[src/rtl/serial_tx_fifo.sv]
// Serial transmitter with a DEPTH-word input FIFO. Words enter through a valid/ready
// handshake and leave on Dout one bit per Div+1 cycles, in the bit order latched at pop.
module serial_tx_fifo #(
  parameter int DW    = 32,
  parameter int DEPTH = 4,
  parameter int DIVW  = 8
) (
  input  logic                     Clk,
  input  logic                     Reset,
  input  logic                     InValid,
  output logic                     InReady,
  input  logic [DW-1:0]            InData,
  input  logic                     MsbFirst,
  input  logic [DIVW-1:0]          Div,
  input  logic                     Flush,
  output logic                     Dout,
  output logic                     TxBusy,
  output logic                     TxDone,
  output logic [$clog2(DEPTH):0]   Level
);

  localparam int AW = $clog2(DEPTH);
  localparam int PW = AW + 1;
  localparam int BW = $clog2(DW);

  typedef enum logic [1:0] {
    ST_IDLE  = 2'd0,
    ST_SHIFT = 2'd1,
    ST_DONE  = 2'd2
  } state_t;

  logic [DW-1:0]   mem_q [DEPTH];
  logic [PW-1:0]   wr_ptr_q, wr_ptr_d;
  logic [PW-1:0]   rd_ptr_q, rd_ptr_d;
  state_t          state_q, state_d;
  logic [DW-1:0]   shreg_q, shreg_d;
  logic            msb_q, msb_d;
  logic [DIVW-1:0] div_q, div_d;
  logic [DIVW-1:0] divcnt_q, divcnt_d;
  logic [BW-1:0]   bitcnt_q, bitcnt_d;
  logic            dout_q, dout_d;
  logic            busy_q, busy_d;
  logic            done_q, done_d;

  logic [PW-1:0]   level_s;
  logic            full_s;
  logic            empty_s;
  logic            push_s;
  logic [DW-1:0]   head_s;
  logic [DW-1:0]   shnext_s;

  // Pointers carry one extra wrap bit so full and empty are distinguishable.
  assign level_s  = wr_ptr_q - rd_ptr_q;
  assign full_s   = (level_s == PW'(DEPTH));
  assign empty_s  = (level_s == {PW{1'b0}});
  assign push_s   = InValid && !full_s && !Flush;
  assign head_s   = mem_q[rd_ptr_q[AW-1:0]];
  assign shnext_s = msb_q ? {shreg_q[DW-2:0], 1'b0} : {1'b0, shreg_q[DW-1:1]};

  assign InReady = !full_s;
  assign Level   = level_s;
  assign Dout    = dout_q;
  assign TxBusy  = busy_q;
  assign TxDone  = done_q;

  // FIFO storage write port; contents need no reset since pointers gate every read.
  always_ff @(posedge Clk) begin
    if (push_s) begin
      mem_q[wr_ptr_q[AW-1:0]] <= InData;
    end
  end

  // Next-state logic for pointers, transmit FSM and registered outputs.
  always_comb begin
    wr_ptr_d = wr_ptr_q;
    rd_ptr_d = rd_ptr_q;
    state_d  = state_q;
    shreg_d  = shreg_q;
    msb_d    = msb_q;
    div_d    = div_q;
    divcnt_d = divcnt_q;
    bitcnt_d = bitcnt_q;
    dout_d   = dout_q;
    busy_d   = busy_q;
    done_d   = 1'b0;

    if (Flush) begin
      wr_ptr_d = {PW{1'b0}};
      rd_ptr_d = {PW{1'b0}};
      state_d  = ST_IDLE;
      divcnt_d = {DIVW{1'b0}};
      bitcnt_d = {BW{1'b0}};
      dout_d   = 1'b0;
      busy_d   = 1'b0;
    end else begin
      if (push_s) begin
        wr_ptr_d = wr_ptr_q + PW'(1);
      end else begin
        wr_ptr_d = wr_ptr_q;
      end

      case (state_q)
        ST_IDLE: begin
          if (!empty_s) begin
            rd_ptr_d = rd_ptr_q + PW'(1);
            shreg_d  = head_s;
            msb_d    = MsbFirst;
            div_d    = Div;
            dout_d   = MsbFirst ? head_s[DW-1] : head_s[0];
            bitcnt_d = {BW{1'b0}};
            divcnt_d = {DIVW{1'b0}};
            busy_d   = 1'b1;
            state_d  = ST_SHIFT;
          end else begin
            dout_d = 1'b0;
            busy_d = 1'b0;
          end
        end
        ST_SHIFT: begin
          if (divcnt_q == div_q) begin
            if (bitcnt_q == BW'(DW - 1)) begin
              state_d = ST_DONE;
              dout_d  = 1'b0;
              busy_d  = 1'b0;
              done_d  = 1'b1;
            end else begin
              shreg_d  = shnext_s;
              dout_d   = msb_q ? shnext_s[DW-1] : shnext_s[0];
              bitcnt_d = bitcnt_q + BW'(1);
              divcnt_d = {DIVW{1'b0}};
            end
          end else begin
            divcnt_d = divcnt_q + DIVW'(1);
          end
        end
        ST_DONE: begin
          state_d = ST_IDLE;
          done_d  = 1'b0;
        end
        default: begin
          state_d = ST_IDLE;
          dout_d  = 1'b0;
          busy_d  = 1'b0;
        end
      endcase
    end
  end

  // State and output registers with asynchronous reset.
  always_ff @(posedge Clk or posedge Reset) begin
    if (Reset) begin
      wr_ptr_q <= {PW{1'b0}};
      rd_ptr_q <= {PW{1'b0}};
      state_q  <= ST_IDLE;
      shreg_q  <= {DW{1'b0}};
      msb_q    <= 1'b0;
      div_q    <= {DIVW{1'b0}};
      divcnt_q <= {DIVW{1'b0}};
      bitcnt_q <= {BW{1'b0}};
      dout_q   <= 1'b0;
      busy_q   <= 1'b0;
      done_q   <= 1'b0;
    end else begin
      wr_ptr_q <= wr_ptr_d;
      rd_ptr_q <= rd_ptr_d;
      state_q  <= state_d;
      shreg_q  <= shreg_d;
      msb_q    <= msb_d;
      div_q    <= div_d;
      divcnt_q <= divcnt_d;
      bitcnt_q <= bitcnt_d;
      dout_q   <= dout_d;
      busy_q   <= busy_d;
      done_q   <= done_d;
    end
  end

endmodule

[config.mk]
export PLATFORM = asap7
export DESIGN_NAME = serial_tx_fifo
export DESIGN_NICKNAME = d
export VERILOG_FILES = /design/src/rtl/serial_tx_fifo.sv
export SDC_FILE = /design/constraint.sdc
export NUM_CORES = 1
export LEC_CHECK = 0
export ABC_AREA = 1
export BUFFER_PORTS_ARGS = -buffer_cell BUFx2_ASAP7_75t_R
export CORE_AREA = 1 1 18.2 18.4
export CORNER = WC
export DETAILED_ROUTE_END_ITERATION = 6
export DIE_AREA = 0 0 19.2 19.4
export GPL_TIMING_DRIVEN = 0
export PLACE_DENSITY_LB_ADDON = 0.2
export SETUP_SLACK_MARGIN = 2.0
export SKIP_CTS_REPAIR_TIMING = 1
export SLEW_MARGIN = 20
export SYNTH_ARGS = -nofsm -noshare
export SYNTH_HDL_FRONTEND = slang
export SYNTH_SLANG_ARGS = --single-unit
[constraint.sdc]
# times in ps, capacitances in fF
create_clock -name Clk -period 630 [get_ports Clk]
set_input_delay 31.5 -clock Clk [delete_from_list [all_inputs] [get_ports Clk]]
set_output_delay 31.5 -clock Clk [all_outputs]
set_load 0.5 [all_outputs]
==> results_dict.tcl, run 1 <==
set metrics [dict create \
    drive_above_1_share 0.254 \
    antenna_left 0 \
    nets 1516 \
    drt_pass1_iterations 4 \
    synthFlopType "DFFHQNx1" \
    insertion_delay_ps 130 \
    h-tree-depth 4 \
    hpwl_mm 2.25 \
    reg2reg_to "Dout" \
    fillers 1536 \
    finalCriticalPeriod_ps 610 \
    cts_tree "done" \
    worstPathArrival_ps 702 \
    synth_largest_area_cell "DFFHQNx1" \
    grt_max_degree 26 \
    viasPerCell 6.81 \
    hold_viol_final 0 \
    area_growth_pct 17.3 \
    yosys.cell_types.count 29 \
    holdPathStages 6 \
    max_cap_violations 0 \
    async_flop_share 0.337 \
    worstMarginPinSlew_ps 149 \
    yosysMostFrequentCell "OAI21x1" \
    wl_per_cell_um 1.95 \
    status "finished clean" \
    yosys-top-cells-area "DFFHQNx1, OAI21x1, DFFASRHQNx1" \
    routed-wl-m4_um 225 \
    yosysWarnings 1 \
    hp-class "primary input to register" \
    start_kind "register" \
    dpl_cell_area_um2 170 \
    grt_usage 0.102 \
    fin_ws_ps 20.3 \
    drc_errors 0 \
    final_max_slew_viol_count 0 \
    clk_path_buf_depth 2 \
    core_um2 297 \
    synth_common_cells "OAI21x1, INVx1, DFFHQNx1, NAND2x1, DFFASRHQNx1" \
    cellPowerDensity_nw_per_um2 8960 \
    crit_path_cell_trace "BUFx3, INVx1, NOR2x1, FAx1, XOR2x2, XOR2x2, NOR2x1, NOR2x2, BUFx2, AOI21x1, OAI21x1" \
    total_power_w 0.00168 \
    timing.final.crit_share 0.968 \
    timing.setup.tns_ps 0 \
    fmax_mhz 1640 \
    grt-ovfl-total 0 \
    max_slew_margin 0.533 \
    setup_viol 0 \
    critPathCaptureType "register" \
    clockRootBuffer "BUFx4" \
    grt_pass1_wl_mm 4.85 \
    synthesis.area_um2 159 \
    p_leak_nw 1960 \
    start_util 0.537 \
    min_to "Dout" \
    path_max_fanout 10 \
    synth_seq_cells 193 \
    fin_area_um2 187 \
    holdWs_ps 6.34 \
    io_buffers 51 \
    wl_m3_mm 1.63 \
    fp.dieW_um 19.2 \
    avgSynthCellArea_um2 0.134 \
    rr_startpoint "wr_ptr_q[0]" \
    fin_skew_ps 10.2 \
    yosysSeqAreaShare 0.389 \
    drt_iter0_markers 157 \
    vias 11000 \
    pin_count 52 \
    cp_slowest_cell "DFFASRHQNx1" \
    rows 64 \
    cpPeakStageDelay_ps 86 \
    rsz0062_at_grt "no" \
    fp.dieH_um 19.4 \
    syn_inst 1194 \
    clk_pin_slew_ps 26 \
    diodes 0 \
    min-delay-start "Flush" \
    synth_top_area_share 0.234 \
    dp_slack_ps -70.0 \
    numClockSinks 193 \
    critPathRequiredTime_ps 723 \
    ff2ff_setup_slack_ps 20 \
    drt_wl_total_mm 3.14 \
    ir_drop_v 0.00317 \
    worstSetupPathType "register to register" \
    place_congestion 0.575 \
    wl_m2_mm 1.22 \
    cts_made_buffers 17 \
    grt_pass1_vias 9614 \
    rr_worst_depth 11 \
    dieArea_um2 372 \
]
[state kept, by name, indices dropped and copies added (netlist names)]
signal / flops
mem_q: 128
shreg_q: 32
div_q: 8
divcnt_q: 8
bitcnt_q: 5
rd_ptr_q: 3
wr_ptr_q: 3
state_q: 2
Dout: 1
TxBusy: 1
TxDone: 1
msb_q: 1
[power breakdown]
part | internal (W) | switching (W)
combinational | 0.000331 | 0.000523
sequential | 0.000492 | 0.0000808
clock | 0.000140 | 0.000107
total | 0.000963 | 0.000711
[layout make-up]
class | instances | area, µm² | area share
multi-input cells | 725 | 82.3 | 0.440
flip-flops and latches | 193 | 62.0 | 0.331
repair buffers | 194 | 14.6 | 0.0779
inverters | 197 | 8.75 | 0.0468
plain buffers | 77 | 6.68 | 0.0357
clock buffers | 24 | 5.15 | 0.0275
well taps | 128 | 3.73 | 0.0200
tie cells | 65 | 2.84 | 0.0152
clock inverters | 7 | 1.08 | 0.00577
[layout by cell type (no fill, tap or decap), types with 6 or more instances in the layout]
master,n
DFFHQNx1,128
AOI21x1,41
XOR2x2,15
AND3x1,6
DFFASRHQNx1,65
BUFx4f,9
BUFx3,14
INVx1,192
OA21x2,32
OAI21x1,284
OAI22x1,33
BUFx6f,7
TIEHIx1,65
XNOR2x2,9
BUFx2,242
NAND3x1,40
AO21x1,43
AOI22x1,30
BUFx10,17
NOR2x1,62
NAND2x1,113
AND2x2,6
[cell families after synthesis]
family | share of synthesized area
other | 0.000274
adder cells (fa/ha/maj) | 0.00128
flip-flops | 0.389
AND/OR/NAND/NOR | 0.149
buffers and inverters | 0.0959
XOR/XNOR | 0.0241
AO/OA/AOI/OAI | 0.341
[stage by stage]
step,std cells,util
floorplan,1258,-
global placement,1437,0.572
detailed placement,1439,0.574
CTS,1470,0.595
global route,1610,0.630
finish,1610,0.630
[worst max-delay path: cells and delay by family (launching register included)]
kind	cells	cell delay, ps
buffers and inverters	3	142
and+or+nand+nor	3	130
xor gates and xnor gates	2	121
DFF	1	86
AOI/OAI and AO/OA	2	48
adders and majority gates	1	39
[metal layers]
layer / global-route usage / vias to the layer above / part of all wire
M1: - / 4377 / -
M2: 0.244 / 6095 / 0.39
M3: 0.211 / 443 / 0.52
M4: 0.0193 / 48 / 0.072
M5: 0.0223 / 0 / 0.019
M6: 0 / 0 / 0
M7: 0 / - / 0
[worst max path at each step]
stage	start	endpoint	slack, ps	cells after the start
finish	wr_ptr_q[0]	Dout	20	11
global route	wr_ptr_q[0]	Dout	3	11
CTS	rd_ptr_q[1]	mem_q[2][7]	-71	10
detailed placement	rd_ptr_q[1]	mem_q[2][7]	-70	10
global placement	rd_ptr_q[1]	mem_q[2][5]	-67	10
floorplan	rd_ptr_q[1]	mem_q[0][0]	7	11
(Power assumes the default switching activity.)
==> run 2, diff against run 1 <==
Settings changed: ABC_AREA 1 to 0, CORE_AREA 1 1 18.2 18.4 to 1 1 17.5 17.7, DIE_AREA 0 0 19.2 19.4 to 0 0 18.5 18.7.
==> results_dict.tcl, run 2 <==
set metrics [dict create \
    cts_tree "done" \
    critPathRequiredTime_ps 725 \
    antenna_left 0 \
    dpl_cell_area_um2 158 \
    synthesis.area_um2 147 \
    worstPathArrival_ps 702 \
    wl_per_cell_um 2.12 \
    diodes 0 \
    yosysMostFrequentCell "INVx1" \
    holdWs_ps 8.21 \
    swShare 0.335 \
    cts_made_buffers 17 \
    area_growth_pct 18.9 \
    synth_largest_area_cell "DFFHQNx1" \
    synth_seq_cells 193 \
    hpwl_mm 2.28 \
    syn_inst 1126 \
    yosys.cell_types.count 39 \
    avgSynthCellArea_um2 0.131 \
    start_util 0.542 \
    grt_pass1_vias 9384 \
    dieArea_um2 346 \
    final_max_slew_viol_count 0 \
    start_kind "register" \
    grt_pass1_wl_mm 4.87 \
    timing.setup.tns_ps 0 \
    yosysSeqAreaShare 0.421 \
    drt_iter0_markers 264 \
    cellPowerDensity_nw_per_um2 8640 \
    drc_errors 0 \
    fin_area_um2 175 \
    rsz0062_at_grt "no" \
    max_cap_violations 0 \
    critPathCaptureType "register" \
    grt_usage 0.111 \
    p_clk_frac 0.168 \
    hold_viol_final 0 \
    fmax_mhz 1650 \
    drt_pass1_iterations 4 \
    yosysWarnings 1 \
    largest_reg_flops 128 \
    path_max_fanout 10 \
    synth_common_cells "INVx1, DFFHQNx1, AND3x1, OA21x2, NAND2x1" \
    fillers 1447 \
    ir_drop_v 0.00412 \
    p_leak_nw 2000 \
    max_slew_margin 0.528 \
    stdcell_count 1529 \
    yosys-top-cells-area "DFFHQNx1, DFFASRHQNx1, OA21x2" \
    fp.dieW_um 18.5 \
    place_congestion 0.579 \
    fp.dieH_um 18.7 \
    final_common_cell "BUFx2" \
    hp-class "primary input to async pin" \
    pin_count 52 \
    synthFlopType "DFFHQNx1" \
    io_buffers 51 \
    clk_path_buf_depth 2 \
    vias 11000 \
    drive_above_1_share 0.420 \
    pwr-share-seq 0.394 \
    fin_skew_ps 10.7 \
    numClockSinks 193 \
    fin_ws_ps 23.4 \
    setup_viol 0 \
    core_um2 271 \
    synth_top_area_share 0.254 \
    finalCriticalPeriod_ps 607 \
    dp_slack_ps -94.3 \
    h-tree-depth 4 \
    rows 61 \
    clk_pin_slew_ps 30 \
    nets 1440 \
    timing.final.crit_share 0.963 \
    pwr-share-comb 0.438 \
    grt-ovfl-total 0 \
    layout_common_cells "BUFx2, INVx1, DFFHQNx1" \
    insertion_delay_ps 130 \
    switchingPower_w 0.000506 \
    internal_power_w 0.00100 \
    worstMarginPinSlew_ps 151 \
    status "finished clean" \
    async_flop_share 0.337 \
    drt_wl_total_mm 3.24 \
    viasPerCell 7.21 \
    worstSetupPathType "register to register" \
    placedCellCount 1365 \
    clockRootBuffer "BUFx4" \
    grt_max_degree 25 \
]
-- run 2: cell count changes after synthesis, moves of 41 or more --
| cell | before | now |
|---|---|---|
| AND3x1 | 6 | 111 |
| AO21x2 | 0 | 60 |
| INVx1 | 194 | 153 |
| NOR2x1 | 62 | 15 |
| OA211x2 | 0 | 70 |
| OA21x2 | 32 | 105 |
| OAI21x1 | 284 | 2 |
-- run 2: power groups by stage --
stage               clock [W]  combinational [W]  sequential [W]
finish               0.000254           0.000661        0.000595
global route         0.000263           0.000693        0.000603
CTS                  0.000254           0.000643        0.000597
detailed placement          0           0.000641        0.000606
global placement            0           0.000634        0.000606
floorplan                   0           0.000559        0.000597
-- run 2: worst paths after layout --
path	from	endpoint	slack [ps]	cells past startpoint
hold / removal	Reset	shreg_q[9]	8	6
setup reg to reg	rd_ptr_q[1]	shreg_q[25]	23	11
setup / recovery	rd_ptr_q[1]	shreg_q[25]	23	11
max in group asynchronous	Reset	div_q[4]	529	6
min in group Clk	Div[1]	div_q[1]	12	5
hold reg to reg	mem_q[3][14]	mem_q[3][14]	97	2
-- run 2: stage by stage --
step / power [W] / utilization
final: 0.00151 / 0.645
after CTS: 0.00149 / 0.609
after detailed placement: 0.00125 / 0.581
after floorplan: 0.00116 / -
after global routing: 0.00156 / 0.645
after global placement: 0.00124 / 0.579
-- run 2: cell families (layout without fill, tap and decap cells) --
logic type,after synthesis,in the layout,synth area share
other,1,65,0.000297
XOR/XNOR,17,17,0.0190
AND/OR/NAND/NOR,276,276,0.168
flip-flops,193,193,0.421
AO/OA/AOI/OAI,397,397,0.293
buffers and inverters,241,458,0.0968
adder cells (fa/ha/maj),1,1,0.00139
-- run 2: area by class of cell --
type                    instances  area [µm²]  area share
clock buffers                  19        4.24      0.0243
flip-flops and latches        193        62.0       0.354
well taps                     122        3.56      0.0203
plain buffers                  86        7.44      0.0425
tie cells                      65        2.84      0.0163
multi-input cells             691        70.8       0.405
clock inverters                13        3.21      0.0183
inverters                     154        6.87      0.0393
repair buffers                186        13.9      0.0797
-- run 2: critical path, cell delays in order, from the launching register on --
cell and delay, ps:
DFFASRHQNx1 105, BUFx3 53, INVx1 38, FAx1 46, XNOR2x1 45, XNOR2x1 62, INVx4 26, OAI21x1 37
BUFx6f 46, NAND2x2 34, BUFx6f 41, OA21x2 35
-- run 2: layer usage --
metal,routed length (µm),share of wire,global-route usage,vias to the layer above
M6,0,0,0,0
M4,316,0.098,0.0214,51
M2,1270,0.39,0.276,6043
M3,1610,0.50,0.223,637
M1,-,-,-,4298
M7,0,0,0,-
M5,44,0.014,0.0185,0
==> run 3, diff against run 2 <==
Settings changed: HOLD_SLACK_MARGIN set to 2.0, SETUP_SLACK_MARGIN 2.0 to 30.0.
==> results_dict.tcl, run 3 (same netlist as run 2, synthesis figures left out) <==
set metrics [dict create \
    fp.dieH_um 18.7 \
    start_kind "register" \
    vias 11200 \
    drive_above_1_share 0.428 \
    hpwl_mm 2.26 \
    internal_power_w 0.000998 \
    pin_count 52 \
    fin_util 0.654 \
    crit_start "rd_ptr_q[0]" \
    hp-class "primary input to async pin" \
    rr_worst_depth 13 \
    clk_path_buf_depth 2 \
    clockRootBuffer "BUFx4" \
    p_leak_nw 2050 \
    drc_errors 0 \
    place_congestion 0.577 \
    timing.final.crit_share 0.940 \
    crit_end "shreg_q[22]" \
    grt-ovfl-total 0 \
    pwr-share-comb 0.447 \
    pwr-share-seq 0.392 \
    critPathRequiredTime_ps 727 \
    max_cap_violations 0 \
    numClockSinks 193 \
    total_power_w 0.00152 \
    reg2reg_to "shreg_q[22]" \
    clk_pin_slew_ps 32 \
    dieArea_um2 346 \
    rr_startpoint "rd_ptr_q[0]" \
    status "finished clean" \
    timing.setup.tns_ps 0 \
    rsz0062_at_grt "yes" \
    core_um2 271 \
    drt_wl_total_mm 3.24 \
    p_clk_frac 0.161 \
    final_max_slew_viol_count 0 \
    worstSetupPathType "register to register" \
    ir_drop_v 0.00405 \
    wl_per_cell_um 2.10 \
    fp.dieW_um 18.5 \
    insertion_delay_ps 132 \
    critPathCaptureType "register" \
    grt_usage 0.109 \
    cellPowerDensity_nw_per_um2 8550 \
    io_buffers 51 \
    largest_reg_flops 128 \
    h-tree-depth 4 \
    area_growth_pct 20.7 \
    fmax_mhz 1690 \
    fin_skew_ps 10.6 \
    path_max_fanout 8 \
    cts_tree "done" \
    nets 1457 \
    layout_common_cells "BUFx2, INVx1, DFFHQNx1" \
    start_util 0.542 \
    hold_viol_final 0 \
    max_slew_margin 0.659 \
    final_common_cell "BUFx2" \
    drt_pass1_iterations 4 \
    grt_pass1_vias 9304 \
    swShare 0.342 \
    ff2ff_setup_slack_ps 38 \
    antenna_left 0 \
    grt_max_degree 32 \
    drt_iter0_markers 287 \
    worstPathArrival_ps 689 \
    diodes 0 \
    cts_made_buffers 17 \
    finalCriticalPeriod_ps 592 \
    worstMarginPinSlew_ps 109 \
    holdWs_ps 9.36 \
    switchingPower_w 0.000519 \
    viasPerCell 7.26 \
    setup_viol 0 \
    grt_pass1_wl_mm 4.80 \
    rows 61 \
]
==> run 3: cell count changes in the layout (fill, tap and decap cells not counted), moves of 3 or more <==
cell	change
BUFx2	+7
BUFx6f	+10
CKINVDCx10	+4
CKINVDCx8	-5
INVx6	-3
==> run 3: how the worst min path moves through the flow <==
stage	from	endpoint	slack [ps]	cells after the start
2_1_floorplan	InData[0]	mem_q[0][0]	44	1
3_3_place_gp	Div[0]	div_q[0]	72	2
3_5_place_dp	Reset	shreg_q[10]	45	2
4_1_cts	Reset	shreg_q[10]	-97	2
5_1_grt	Reset	shreg_q[10]	4	6
6_report	Reset	shreg_q[9]	9	6
==> run 3: area by class of cell <==
| cell class | count | area [µm²] |
|---|---|---|
| Fill cell | 1436 | 93.8 |
| Multi-Input combinational cell | 691 | 70.8 |
| Sequential cell | 193 | 62.0 |
| Timing Repair Buffer | 202 | 15.6 |
| Buffer | 87 | 7.81 |
| Inverter | 154 | 6.85 |
| Clock inverter | 15 | 4.65 |
| Tap cell | 122 | 3.56 |
| Clock buffer | 17 | 3.37 |
| Tie cell | 65 | 2.84 |
==> run 3: layer usage <==
layer	GRT usage	up-vias	wire length, µm	part of all wire
M6	0	0	0	0
M7	0	-	0	0
M2	0.266	6203	1250	0.39
M4	0.0262	61	322	0.099
M3	0.218	631	1620	0.50
M5	0.0197	2	49	0.015
M1	-	4333	-	-
==> run 3: power by group through the flow <==
stage	registers, W	logic (W)	clock network (W)
CTS	0.000597	0.000643	0.000245
global route	0.000603	0.000711	0.000255
global placement	0.000606	0.000634	0
finish	0.000596	0.000678	0.000244
floorplan	0.000597	0.000559	0
detailed placement	0.000606	0.000640	0
==> run 3: critical path, stage by stage, from the launching register on <==
cell         delay (ps)
DFFASRHQNx1         108
INVx2                24
BUFx6f               28
AND2x2               31
FAx1                 33
XNOR2x1              45
XNOR2x1              58
INVx4                24
OAI21x1              19
BUFx6f               32
BUFx6f               30
NAND2x2              45
BUFx6f               44
OA21x2               33
==> run 3: through the flow <==
stage | std cells | setup slack (ps) | area [µm²]
after floorplan | 1190 | 34.0 | 150
after CTS | 1397 | -69.6 | 166
after global routing | 1546 | 23.2 | 177
after detailed placement | 1365 | -59.4 | 158
after global placement | 1363 | -59.5 | 157
final | 1546 | 37.7 | 177
